## src/rtl/frame_serializer.sv

```systemverilog
// rtl/frame_serializer.sv - framed serial line generator: preamble ones, MSB-first payload words, zero gap; PRBS7 payload option under FS_PRBS_EN
module frame_serializer #(
    parameter int PREAMBLE_LEN = 10,
    parameter int WORD_W       = 10,
    parameter int FRAME_WORDS  = 720,
    parameter int GAP_CYCLES   = 200
) (
    input  logic              CLK_30MHz,
    input  logic              RSTN,
    input  logic              START,
    input  logic [WORD_W-1:0] WORD_IN,
    input  logic              WORD_VALID,
    output logic              WORD_READY,
    input  logic              PRBS_SEL,
    output logic              DOUT,
    output logic              BUSY,
    output logic              FRAME_DONE,
    output logic              UNDERRUN
);
    localparam int PRE_W   = (PREAMBLE_LEN > 1) ? $clog2(PREAMBLE_LEN) : 1;
    localparam int BIT_W   = (WORD_W > 1) ? $clog2(WORD_W) : 1;
    localparam int WORD_CW = (FRAME_WORDS > 1) ? $clog2(FRAME_WORDS) : 1;
    localparam int GAP_W   = (GAP_CYCLES > 1) ? $clog2(GAP_CYCLES) : 1;

    localparam logic [PRE_W-1:0]   PRE_LAST  = PRE_W'(PREAMBLE_LEN - 1);
    localparam logic [BIT_W-1:0]   BIT_LAST  = BIT_W'(WORD_W - 1);
    localparam logic [WORD_CW-1:0] WORD_LAST = WORD_CW'(FRAME_WORDS - 1);
    localparam logic [GAP_W-1:0]   GAP_LAST  = GAP_W'(GAP_CYCLES - 1);

    typedef enum logic [1:0] {
        S_IDLE,
        S_PRE,
        S_PAY,
        S_GAP
    } state_t;

    state_t              state_q, state_d;
    logic [PRE_W-1:0]    pre_cnt_q, pre_cnt_d;
    logic [BIT_W-1:0]    bit_cnt_q, bit_cnt_d;
    logic [WORD_CW-1:0]  word_cnt_q, word_cnt_d;
    logic [GAP_W-1:0]    gap_cnt_q, gap_cnt_d;
    logic [WORD_W-1:0]   shreg_q, shreg_d;
    logic                dout_q, dout_d;
    logic                frame_done_q, frame_done_d;
    logic                underrun_q, underrun_d;

    logic                pre_last;
    logic                bit_last;
    logic                word_last;
    logic                gap_last;
    logic                word_ready_c;
    logic                prbs_mode;
    logic [WORD_W-1:0]   load_word;

`ifdef FS_PRBS_EN
    logic [6:0]          prbs_q, prbs_d;
    assign prbs_mode = PRBS_SEL;
`else
    logic                unused_prbs_sel;
    assign unused_prbs_sel = PRBS_SEL;
    assign prbs_mode       = 1'b0;
`endif

    assign pre_last  = (pre_cnt_q == PRE_LAST);
    assign bit_last  = (bit_cnt_q == BIT_LAST);
    assign word_last = (word_cnt_q == WORD_LAST);
    assign gap_last  = (gap_cnt_q == GAP_LAST);

    // A word is fetched one cycle ahead of need: on the last preamble bit and on the last bit of every word but the final one
    assign word_ready_c = !prbs_mode &&
                          (((state_q == S_PRE) && pre_last) ||
                           ((state_q == S_PAY) && bit_last && !word_last));
    assign load_word    = WORD_VALID ? WORD_IN : '0;

    assign WORD_READY = word_ready_c;
    assign DOUT       = dout_q;
    assign BUSY       = (state_q != S_IDLE);
    assign FRAME_DONE = frame_done_q;
    assign UNDERRUN   = underrun_q;

    // Next-state, counters, shift register and the next registered line bit
    always_comb begin
        state_d    = state_q;
        pre_cnt_d  = pre_cnt_q;
        bit_cnt_d  = bit_cnt_q;
        word_cnt_d = word_cnt_q;
        gap_cnt_d  = gap_cnt_q;
        shreg_d    = shreg_q;
        underrun_d = underrun_q;
        dout_d     = 1'b0;
`ifdef FS_PRBS_EN
        prbs_d     = prbs_q;
`endif
        case (state_q)
            S_IDLE: begin
                if (START) begin
                    state_d    = S_PRE;
                    pre_cnt_d  = '0;
                    bit_cnt_d  = '0;
                    word_cnt_d = '0;
                    gap_cnt_d  = '0;
                    underrun_d = 1'b0;
                    dout_d     = 1'b1;
`ifdef FS_PRBS_EN
                    prbs_d     = 7'h7F;
`endif
                end
            end
            S_PRE: begin
                dout_d = 1'b1;
                if (pre_last) begin
                    state_d   = S_PAY;
                    pre_cnt_d = '0;
                end else begin
                    pre_cnt_d = pre_cnt_q + PRE_W'(1);
                end
            end
            S_PAY: begin
                shreg_d = {shreg_q[WORD_W-2:0], 1'b0};
                if (bit_last) begin
                    bit_cnt_d = '0;
                    if (word_last) begin
                        state_d    = S_GAP;
                        word_cnt_d = '0;
                        gap_cnt_d  = '0;
                    end else begin
                        word_cnt_d = word_cnt_q + WORD_CW'(1);
                    end
                end else begin
                    bit_cnt_d = bit_cnt_q + BIT_W'(1);
                end
            end
            S_GAP: begin
                if (gap_last) begin
                    state_d   = S_IDLE;
                    gap_cnt_d = '0;
                end else begin
                    gap_cnt_d = gap_cnt_q + GAP_W'(1);
                end
            end
            default: state_d = S_IDLE;
        endcase

        if (word_ready_c) begin
            shreg_d = load_word;
            if (!WORD_VALID) begin
                underrun_d = 1'b1;
            end
        end

        // DOUT is registered, so the bit for the coming payload cycle is chosen from the next shift value
        if (state_d == S_PAY) begin
            dout_d = shreg_d[WORD_W-1];
`ifdef FS_PRBS_EN
            if (prbs_mode) begin
                dout_d = prbs_q[6];
                prbs_d = {prbs_q[5:0], prbs_q[6] ^ prbs_q[5]};
            end
`endif
        end

        frame_done_d = (state_d == S_GAP) && (gap_cnt_d == GAP_LAST);
    end

    // State and output registers; reset forces the line low at once and abandons any frame in flight
    always_ff @(posedge CLK_30MHz or negedge RSTN) begin
        if (!RSTN) begin
            state_q      <= S_IDLE;
            pre_cnt_q    <= '0;
            bit_cnt_q    <= '0;
            word_cnt_q   <= '0;
            gap_cnt_q    <= '0;
            shreg_q      <= '0;
            dout_q       <= 1'b0;
            frame_done_q <= 1'b0;
            underrun_q   <= 1'b0;
`ifdef FS_PRBS_EN
            prbs_q       <= 7'h7F;
`endif
        end else begin
            state_q      <= state_d;
            pre_cnt_q    <= pre_cnt_d;
            bit_cnt_q    <= bit_cnt_d;
            word_cnt_q   <= word_cnt_d;
            gap_cnt_q    <= gap_cnt_d;
            shreg_q      <= shreg_d;
            dout_q       <= dout_d;
            frame_done_q <= frame_done_d;
            underrun_q   <= underrun_d;
`ifdef FS_PRBS_EN
            prbs_q       <= prbs_d;
`endif
        end
    end

endmodule

```

## config.mk

```make
export PLATFORM = ihp-sg13g2
export DESIGN_NAME = frame_serializer
export DESIGN_NICKNAME = d
export VERILOG_FILES = /design/src/rtl/frame_serializer.sv
export SDC_FILE = /design/constraint.sdc
export NUM_CORES = 1
export LEC_CHECK = 0
export ABC_AREA = 1
export BUFFER_PORTS_ARGS = -buffer_cell sg13g2_buf_2
export CAP_MARGIN = 20
export CORE_MARGIN = 17
export CORE_UTILIZATION = 50
export CTS_BUF_LIST = sg13g2_buf_8
export DETAILED_ROUTE_END_ITERATION = 10
export PLACE_DENSITY_LB_ADDON = 0.05
export SLEW_MARGIN = 20
export SYNTH_ARGS = -nofsm -noshare
export SYNTH_HDL_FRONTEND = slang
export SYNTH_SLANG_ARGS = --single-unit
export TNS_END_PERCENT = 20
```

## constraint.sdc

```tcl
create_clock -name CLK_30MHz -period 1.3 [get_ports CLK_30MHz]
set_input_delay 0.195 -clock CLK_30MHz [delete_from_list [all_inputs] [get_ports CLK_30MHz]]
set_output_delay 0.195 -clock CLK_30MHz [all_outputs]
set_load 0.1 [all_outputs]
```

==> results of run 1 <==
-- final timing paths --
kind | start | endpoint | slack, ns | depth (start not counted)
max in group asynchronous | RSTN | word_cnt_q[9]$_DFFE_PN0P_ | 0.73 | 2
setup reg to reg | word_cnt_q[1]$_DFFE_PN0P_ | word_cnt_q[9]$_DFFE_PN0P_ | 0.07 | 10
min in group asynchronous | RSTN | UNDERRUN$_DFF_PN0_ | 0.26 | 1
hold / removal | WORD_IN[0] | shreg_q[0]$_DFFE_PN0P_ | 0.19 | 3
setup / recovery | word_cnt_q[1]$_DFFE_PN0P_ | WORD_READY | 0.05 | 7
hold reg to reg | pre_cnt_q[3]$_DFFE_PN0P_ | pre_cnt_q[3]$_DFFE_PN0P_ | 0.29 | 2
-- per-stage QoR --
step | power [mW] | util, % | setup TNS [ns] | hold WS [ns]
after detailed placement | 3.27 | 57.3 | -0.0131 | 0.290
after global placement | 3.27 | 57.3 | 0 | 0.284
after global routing | 4.40 | 62.4 | -0.369 | 0.184
after floorplan | 2.96 | - | -7.05 | 0.264
after CTS | 4.16 | 61.2 | 0 | 0.181
final | 4.17 | 62.4 | 0 | 0.188
-- state kept, by name, summed over array words and instances, names as in the netlist --
register / cells
shreg_q: 10
gap_cnt_q: 8
state_q: 2
FRAME_DONE: 1
DOUT: 1
pre_cnt_q: 4
bit_cnt_q: 4
UNDERRUN: 1
word_cnt_q: 10
-- cells in the mapped netlist, types with 2 or more instances --
library cell  instances  area [sq um]
and2_1                2          18.1
inv_2                 2          14.5
and3_1                2          25.4
nand2_2               3          32.7
nand2b_1              7          63.5
nand3_1              21           191
o21ai_1               7          63.5
dfrbpq_1             41          2010
nand2_1              67           486
nor2b_1               4          36.3
nor3_1               10          90.7
nor2_1               27           196
inv_1                29           158
nor2_2                3          32.7
a21oi_1              23           209
-- worst reg2reg max path, stage delays in order (launching register included) --
cell,delay [ns]
dfrbpq_1,0.18
nand2_1,0.09
nor3_2,0.12
buf_1,0.12
nand2_1,0.07
inv_1,0.06
nand3_1,0.16
nor2_1,0.12
nand3_1,0.09
nand2_1,0.04
a21oi_1,0.05
-- kinds of logic (layout without fill, tap and decap cells) --
family	after synthesis	count (layout)	synth area share, %
buffers and inverters	33	96	5.52
muxes	1	1	0.484
AOI/OAI and AO/OA	32	32	7.99
and+or+nand+nor	149	149	32.4
DFF	41	41	53.6
-- power by group through the flow --
stage / Clock (mW) / Combinational [mW] / Sequential (mW)
after floorplan: 0 / 0.617 / 2.34
after global placement: 0 / 0.972 / 2.30
after detailed placement: 0 / 0.976 / 2.30
after CTS: 0.880 / 0.993 / 2.28
after global routing: 0.932 / 1.15 / 2.31
final: 0.865 / 1.03 / 2.28
-- layout make-up --
class | count | area, sq um | share of cell area [%]
multi-input combinational | 182 | 1570 | 35.2
sequential | 41 | 2010 | 45.1
clock buffer | 9 | 212 | 4.76
inverter | 32 | 183 | 4.11
clock inverter | 7 | 38.1 | 0.855
timing repair buffer | 48 | 443 | 9.93
-- layout by cell type (no fill, tap or decap), types with 2 or more instances in the layout --
master	synthesis	routed
nand2_1	67	62
dfrbpq_1	41	39
inv_1	29	36
nor2_1	27	26
buf_1	0	24
a21oi_1	23	22
buf_2	0	22
nand3_1	21	21
nor3_1	10	10
buf_8	1	10
nand2_2	3	8
nand2b_1	7	7
o21ai_1	7	7
nor2b_1	4	4
nor2_2	3	4
inv_2	2	2
and3_1	2	2
dfrbpq_2	0	2
-- repair_timing --
action / in CTS / in global routing
pin swaps: 3 / 4
setup buffers: 3 / 4
gates resized for setup: 3 / 13
hold buffers: 0 / 0
endpoints found under the setup margin: 2 / 14
-- layer usage --
layer / share of wire [%] / wire (um) / vias to the layer above / track usage [%]
Metal3: 49 / 2970 / 18 / 11.2
Metal2: 51 / 3080 / 766 / 14.6
Metal5: 0 / 0 / - / 0
Metal1: - / - / 977 / -
Metal4: 0.79 / 48 / 0 / 0
==> results.md, run 1 <==
* Syn nets at 271
* Synth unique cells at 23
* Clock power share at 20.7%
* H-tree levels at 3
* RSZ-0062 raised after global routing: yes
* FILL cells at 392
* IO Port Bufs at 18
* Setup violators final at 0
* Synth Register Bits at 41
* Post-DR vias/cell at 5.52
* Detailed placement HPWL at 4560 um
* Cell Rows at 22
* GRT overflow at 0
* Buffers & Inverters on Critical Path at 2
* Root buffer cell: buf_8
* Pins over their fanout limit at 0
* Outcome: finished clean
* IO Pins at 20
* Slowest cell on crit path: dfrbpq_1
* Die Span X at 121 um
* GRT Util Overall at 6.35%
* Cells after synthesis at 256
* Post-Syn Area at 0.00374 sq mm
* Diode count at 0
* Tap Count at 0
* DRC at 0
* NetSw at 1.13 mW
* Synth Flop Type: dfrbpq_1
* Largest net degree at the start of global routing at 9
* Fin crit share at 96.5%
* First-pass GRT wire length at 10300 um
* Hold Vio Cnt, Final at 0
* Syn avg cell area at 14.6 sq um
* Final Skew at 0.00205 ns
* Fin area at 0.00446 sq mm
* Cell Chain, Critical Path: nand2_1, nor3_2, nand2_2, nand2_2, o21ai_1, buf_2, buf_16
* Via count at 1761
* Leak at 188 nW
* Final-stage net count at 329
* WP data required at 1.11 ns
* GPL Wtd Cong at 0.478
* CP Max Fanout at 3
* Clk sinks at 41
* TritonCTS buffer count at 9
* Clock latency on the worst-skew pair at 0.17 ns
* Post-Place Cells at 296
* Maximum vdd drop at 10.6 mV
* CTS tree: built
* CP max stage delay at 0.18 ns
* YS warnings at 1
* WP data arrival at 1.06 ns
* Max-Cap Viols at 0
* CTS Buffer Depth at 2
* Cell mode on critical path: nand2_2
* Worst slew pin tran at 0.234 ns
* Initial antenna violation count at 0
* Die ar. at 0.0145 sq mm
* WL per Instance at 19.1 um
* Internal power at 3.05 mW
* Setup ws final at 0.0453 ns
* Core ar. at 0.00715 sq mm
* Die Ht at 121 um
* Initial Util at 52.4%
* Share of power burned in registers at 54.7%
* Combinational share of power at 24.6%
* Hold crit path type: primary input to flop
* Relative slew slack at 90.7%
* DP Area at 0.00409 sq mm
* CP Class: flop to primary output
* CP Launch Type: flop
* Routed WL at 6090 um
* Crit. End Element: primary output
* Share of layout cells above drive strength 1 at 16.9%
* Switching Fraction at 27.0%
* Achievable Freq at 797 MHz
* CTS clk-pin slew, worst paths at 0.03 ns
* Delay-heaviest family, CP: simple AND/OR/NAND/NOR gates
* Seq/Total Area, Yosys at 53.6%
* Slew Viols, Final at 0
* Fin crit period at 1.25 ns
* Layout area overhead at 19.0%
* Detailed Routing Iterations Pass 1 at 4
* Vias in the first global route at 1835
* Initial DRC count at 59
* DP Worst Slack at -0.0131 ns
* Non-Filler Instances at 319
* Power Dens Cells at 936 mW/mm^2
* Post-route ant nets at 0
No activity file was read; power rests on OpenSTA's default activity.
==> inputs of run 2 (changes only) <==
REMOVE_ABC_BUFFERS = 1   (was not set)
==> results.md, run 2 (synthesis results as in run 1) <==
* Pins over their fanout limit at 0 (unchanged)
* Hold crit path type: primary input to flop
* Clk sinks at 41 (unchanged)
* Combinational share of power at 24.6% (about the same)
* Detailed Routing Iterations Pass 1 at 4 (unchanged)
* Post-route ant nets at 0 (unchanged)
* H-tree levels at 3 (unchanged)
* Worst Hold Path Cells at 3 (unchanged)
* Total power draw at 4.18 mW (+0.23%)
* Delay-heaviest family, CP: simple AND/OR/NAND/NOR gates
* Final-stage net count at 331 (+0.61%)
* CP Class: flop to primary output
* Cell Chain, Critical Path: inv_4, nor2_2, nand3_1, nand2_1, nand2_2, o21ai_1, buf_2, buf_16
* CTS tree: built
* Initial Util at 52.4% (unchanged)
* Achievable Freq at 783 MHz (-1.7%)
* Outcome: finished clean
* CP max stage delay at 0.20 ns (+0.02 ns)
* Setup violators final at 0 (unchanged)
* Share of layout cells above drive strength 1 at 16.8% (-0.11 points)
* Clock power share at 20.4% (-0.3 points)
* Internal power at 3.04 mW (-0.17%)
* IO Pins at 20 (unchanged)
* Root buffer cell: buf_8
* Crit. End Element: primary output
* IO Port Bufs at 18 (unchanged)
* Final Skew at 0.00223 ns (+0.000177 ns)
* WL per Instance at 19.5 um (+1.9%)
* Fin crit share at 98.2% (+1.7 points)
* First-pass GRT wire length at 9870 um (-4.0%)
* Worst slew pin tran at 0.237 ns (+0.00311 ns)
* Layout area overhead at 19.6%
* Vias in the first global route at 1777 (-3.2%)
* CP Launch Type: flop
* Relative slew slack at 90.6% (-0.12 points)
* Die Ht at 121 um (unchanged)
* Share of power burned in registers at 55.0% (+0.3 points)
* R2R Path End: DOUT$_DFF_PN0_
* Largest net degree at the start of global routing at 9 (unchanged)
* WP data required at 1.11 ns (about the same)
* GPL Wtd Cong at 0.508 (+6.2%)
* Most frequent cells in the layout: 62 x nand2_1, 39 x dfrbpq_1, 36 x inv_1
* GRT Util Overall at 6.13% (-0.22 points)
* NetSw at 1.14 mW (+1.3%)
* Reg2reg start: bit_cnt_q[0]$_DFFE_PN0P_
* Core ar. at 0.00715 sq mm (unchanged)
* RSZ-0062 raised after global routing: yes
* Hold Vio Cnt, Final at 0 (unchanged)
* DRC at 0 (unchanged)
* CTS clk-pin slew, worst paths at 0.03 ns (about the same)
* DP Worst Slack at 0.0377 ns (+0.0508 ns)
* Post-route setup TNS at 0 ns (unchanged)
* Worst R2R Setup Slack at 0.04 ns (-0.03 ns)
* Post-DR vias/cell at 5.60 (+1.4%)
* CP Max Fanout at 3 (unchanged)
* TritonCTS buffer count at 9 (unchanged)
* Diode count at 0 (unchanged)
* WP data arrival at 1.08 ns (+0.02 ns)
* Via count at 1796 (+2.0%)
* DP Area at 0.00408 sq mm (-0.22%)
* Maximum vdd drop at 8.78 mV (-17%)
* Hold path startpoint: WORD_IN[0]
* Max-Cap Viols at 0 (unchanged)
* Fin crit period at 1.28 ns (+0.0221 ns)
* Routed WL at 6250 um (+2.5%)
* Initial DRC count at 68 (+15%)
* Initial antenna violation count at 0 (unchanged)
* Top Registers: shreg_q (10), word_cnt_q (10), gap_cnt_q (8)
* Leak at 184 nW (-1.9%)
* Detailed placement HPWL at 4670 um (+2.5%)
* Power Dens Cells at 934 mW/mm^2 (-0.25%)
* Setup ws final at 0.0232 ns (-0.0221 ns)
* Fin area at 0.00448 sq mm (+0.49%)
* CTS Buffer Depth at 2 (unchanged)
* Tap Count at 0 (unchanged)
* GRT overflow at 0 (unchanged)
* Hold path endpoint: shreg_q[0]$_DFFE_PN0P_
* Slowest cell on crit path: dfrbpq_2
* FILL cells at 402 (+2.6%)
* Die ar. at 0.0145 sq mm (unchanged)
* # hold bufs at CTS at 0 (unchanged)
* Buffers & Inverters on Critical Path at 3 (+1)
* Slew Viols, Final at 0 (unchanged)
* Cell Rows at 22 (unchanged)
* Clock latency on the worst-skew pair at 0.17 ns (about the same)
* Die Span X at 121 um (unchanged)
* R2R cell count at 12 (+2)
* Most common cell after layout, fill and taps aside: nand2_1
* Switching Fraction at 27.2% (+0.29 points)
-- run 2: changes by cell type in the layout (fill, tap and decap cells not counted), sizes merged --
cell	previous run	this run
buf	57	59
-- run 2: layout make-up --
class / instances / area, sq um / share of cell area (%)
clock buffers: 9 / 212 / 4.74
repair buffers: 50 / 463 / 10.3
flip-flops and latches: 41 / 2010 / 44.9
multi-input cells: 182 / 1570 / 35.1
inverters: 32 / 183 / 4.09
clock inverters: 7 / 38.1 / 0.851
-- run 2: stage by stage --
stage	hold WS, ns	std cells	utilization [%]
2_1_floorplan	0.264	255	-
3_3_place_gp	0.274	294	57.2
3_5_place_dp	0.279	294	57.2
4_1_cts	0.194	313	61.0
5_1_grt	0.197	321	62.7
6_report	0.202	321	62.7
-- run 2: power by group through the flow --
| stage | Clock [mW] | Sequential (mW) | Combinational [mW] |
|---|---|---|---|
| final | 0.853 | 2.30 | 1.03 |
| after global placement | 0 | 2.30 | 0.962 |
| after CTS | 0.869 | 2.29 | 0.982 |
| after detailed placement | 0 | 2.30 | 0.971 |
| after global routing | 0.915 | 2.33 | 1.15 |
| after floorplan | 0 | 2.34 | 0.611 |
-- run 2: worst max-delay path by stage --
stage                                   from                     end  slack [ns]  depth (start not counted)
floorplan           bit_cnt_q[0]$_DFFE_PN0P_  shreg_q[8]$_DFFE_PN0P_       -0.61                          9
global placement                       START          DOUT$_DFF_PN0_        0.05                         10
detailed placement  bit_cnt_q[0]$_DFFE_PN0P_          DOUT$_DFF_PN0_        0.04                         11
CTS                 bit_cnt_q[0]$_DFFE_PN0P_              WORD_READY       0.008                          8
global route        bit_cnt_q[0]$_DFFE_PN0P_              WORD_READY       -0.08                          8
finish              bit_cnt_q[0]$_DFFE_PN0P_              WORD_READY        0.02                          8
-- run 2: repair_timing --
| action | in CTS | in global routing |
|---|---|---|
| setup endpoints to repair | 1 | 16 |
| setup buffers | 3 | 8 |
| pin swaps | 2 | 5 |
| resized for setup | 2 | 12 |
-- run 2: routing by layer --
layer	up-vias	track usage, %	wire [um]
Metal2	792	14.5	3360
Metal3	22	10.4	2780
Metal4	0	0.0986	112
Metal1	982	-	-
Metal5	-	0	0
-- run 2: worst min-delay path: stages --
cell and delay, ns:
buf_2 0.06, nand2_2 0.03, o21ai_1 0.04
==> inputs of run 3 (changes only) <==
ABC_AREA = not set   (was 1)
==> results.md, run 3 <==
* Hold crit path type: primary input to flop
* Routed WL at 6230 um (-0.37%)
* Initial antenna violation count at 0 (unchanged)
* GRT Util Overall at 6.23% (+0.096 points)
* Clock power share at 20.9% (+0.5 points)
* Hold Vio Cnt, Final at 0 (unchanged)
* CP Class: flop to primary output
* Combinational share of power at 24.5% (about the same)
* Pins over their fanout limit at 0 (unchanged)
* Seq/Total Area, Yosys at 53.0% (-0.64 points)
* Fin crit period at 1.26 ns (-0.0190 ns)
* Initial DRC count at 101 (+49%)
* GRT overflow at 0 (unchanged)
* Switching Fraction at 26.1% (-1.1 points)
* Final Skew at 0.00222 ns (-0.00000887 ns)
* Top-area cell type share of the netlist area at 53.0% (-0.64 points)
* FILL cells at 376 (-6.5%)
* Diode count at 0 (unchanged)
* Slew Viols, Final at 0 (unchanged)
* Most frequent cells in the layout: 37 x dfrbpq_1, 34 x nand2_1, 32 x buf_1
* Layout area overhead at 20.2%
* GPL Wtd Cong at 0.508 (about the same)
* TritonCTS buffer count at 9 (unchanged)
* Top Registers: shreg_q (10), word_cnt_q (10), gap_cnt_q (8)
* IO Port Bufs at 18 (unchanged)
* Core ar. at 0.00719 sq mm (+0.56%)
* Post-Syn Area at 0.00379 sq mm (+1.2%)
* Clock latency on the worst-skew pair at 0.17 ns (about the same)
* Leak at 187 nW (+1.4%)
* DRC at 0 (unchanged)
* Metal3 routed WL at 2960 um (+6.6%)
* CTS clk-pin slew, worst paths at 0.03 ns (about the same)
* First-pass GRT wire length at 10200 um (+3.6%)
* Cell Rows at 22 (unchanged)
* Relative slew slack at 89.7% (-0.89 points)
* Share of power burned in registers at 54.6% (-0.4 points)
* Setup violators final at 0 (unchanged)
* WP data arrival at 1.06 ns (-0.02 ns)
* Die ar. at 0.0147 sq mm (+0.86%)
* Most common cell after layout, fill and taps aside: dfrbpq_1
* Die Ht at 121 um (+0.43%)
* Syn avg cell area at 16.2 sq um (+11%)
* Power Dens Cells at 904 mW/mm^2 (-3.2%)
* Achievable Freq at 795 MHz (+1.5%)
* Synth Flop Type: dfrbpq_1
* Top post-synthesis cells by count: 41 x dfrbpq_1, 34 x nand2_1, 28 x o21ai_1, 20 x nor2_1, 13 x inv_1
* NetSw at 1.08 mW (-5.6%)
* Crit. End Element: primary output
* CTS Buffer Depth at 2 (unchanged)
* Post-route ant nets at 0 (unchanged)
* IO Pins at 20 (unchanged)
* CTS tree: built
* Clk sinks at 41 (unchanged)
* Worst slew pin tran at 0.259 ns (+0.0222 ns)
* WP data required at 1.11 ns (about the same)
* Maximum vdd drop at 9.32 mV (+6.2%)
* CP Launch Type: flop
* Cell Chain, Critical Path: inv_1, nor4_2, buf_2, a22oi_1, buf_2, inv_1, buf_16
* WL per Instance at 20.5 um (+5.2%)
* Root buffer cell: buf_8
* Setup ws final at 0.0422 ns (+0.0190 ns)
* Area leader, netlist: dfrbpq_1
* Share of layout cells above drive strength 1 at 15.5% (-1.4 points)
* Worst R2R Setup Slack at 0.08 ns (+0.04 ns)
* Via count at 1771 (-1.4%)
* Metal2 WL at 3230 um (-3.8%)
* Initial Util at 52.8% (+0.34 points)
* Internal power at 3.05 mW (about the same)
* Count leader, synth: dfrbpq_1
* Detailed placement HPWL at 4500 um (-3.6%)
* H-tree levels at 3 (unchanged)
* Post-route setup TNS at 0 ns (unchanged)
* Fin crit share at 96.8% (-1.5 points)
* Metal4 WL at 35 um (-69%)
* Die Span X at 121 um (+0.43%)
* CP Max Fanout at 3 (unchanged)
* Non-Filler Instances at 304 (-5.3%)
* Vias in the first global route at 1840 (+3.5%)
* Max-Cap Viols at 0 (unchanged)
* YS warnings at 1 (unchanged)
* Post-Place Cells at 279 (-5.1%)
* Slowest cell on crit path: dfrbpq_1
* Outcome: finished clean
* Cells after synthesis at 234 (-8.6%)
* Largest net degree at the start of global routing at 9 (unchanged)
* Synth Register Bits at 41 (unchanged)
* CP max stage delay at 0.20 ns (about the same)
* Detailed Routing Iterations Pass 1 at 4 (unchanged)
* Tap Count at 0 (unchanged)
* Synth area leaders: dfrbpq_1 53%, o21ai_1 6.7%, nand2_1 6.5%
* Post-DR vias/cell at 5.83 (+4.1%)
* Synth unique cells at 26 (+13%)
* DP Worst Slack at 0.0475 ns (+0.00985 ns)
* Final-stage net count at 314 (-5.1%)
[run 3: final timing paths]
check	from	to	cells past startpoint
min in group asynchronous	RSTN	shreg_q[1]$_DFFE_PN0P_	1
hold / removal	WORD_IN[2]	shreg_q[2]$_DFFE_PN0P_	3
setup / recovery	pre_cnt_q[0]$_DFFE_PN0P_	WORD_READY	7
hold reg to reg	word_cnt_q[3]$_DFFE_PN0P_	word_cnt_q[3]$_DFFE_PN0P_	1
max in group asynchronous	RSTN	word_cnt_q[0]$_DFFE_PN0P_	3
setup reg to reg	pre_cnt_q[0]$_DFFE_PN0P_	DOUT$_DFF_PN0_	8
[run 3: cells by family after synthesis]
| family | Yosys count | synth area share, % |
|---|---|---|
| multiplexers | 5 | 2.39 |
| AND/OR/NAND/NOR | 106 | 24.3 |
| flip-flops | 41 | 53.0 |
| AO/OA/AOI/OAI | 55 | 14.1 |
| XOR/XNOR | 7 | 2.68 |
| buffers and inverters | 20 | 3.54 |
[run 3: power by group through the flow]
stage | registers, mW | clock network (mW) | logic [mW]
final | 2.25 | 0.862 | 1.01
after global routing | 2.28 | 0.934 | 1.12
after CTS | 2.25 | 0.879 | 0.982
after detailed placement | 2.26 | 0 | 0.972
after global placement | 2.25 | 0 | 0.963
after floorplan | 2.35 | 0 | 0.563
[run 3: worst max-delay path, delay by kind of cell (launching register included)]
kind                   cells  cell delay, ns
buffers and inverters      5            0.50
flip-flops                 1            0.20
AND/OR/NAND/NOR            1            0.16
AO/OA/AOI/OAI              1            0.06
[run 3: metrics by stage]
stage | cell area (sq um) | utilization (%) | power, mW | hold slack (ns)
after floorplan | 3730 | - | 2.92 | 0.277
after global placement | 4200 | 58.5 | 3.22 | 0.293
after detailed placement | 4200 | 58.5 | 3.23 | 0.300
after CTS | 4470 | 62.2 | 4.11 | 0.175
after global routing | 4560 | 63.4 | 4.33 | 0.176
final | 4560 | 63.4 | 4.12 | 0.183
[run 3: layout make-up]
| class | instances | area (sq um) | area share [%] |
|---|---|---|---|
| timing repair buffer | 61 | 546 | 12.0 |
| multi-input combinational | 173 | 1670 | 36.7 |
| inverter | 13 | 70.8 | 1.55 |
| clock inverter | 7 | 38.1 | 0.836 |
| sequential | 41 | 2020 | 44.2 |
| clock buffer | 9 | 212 | 4.66 |
[run 3: routing by layer]
metal | part of all wire (%) | vias up | track usage, %
Metal4 | 0.56 | 0 | 0
Metal3 | 48 | 7 | 10.9
Metal1 | - | 978 | -
Metal2 | 52 | 786 | 14.4
Metal5 | 0 | - | 0
[run 3: what timing repair did]
action	in CTS	in global routing
setup buffers	2	7
hold endpoints to repair	0	0
hold buffers	0	0
pin swaps	2	3
resized for setup	1	8
setup endpoints to repair	1	15
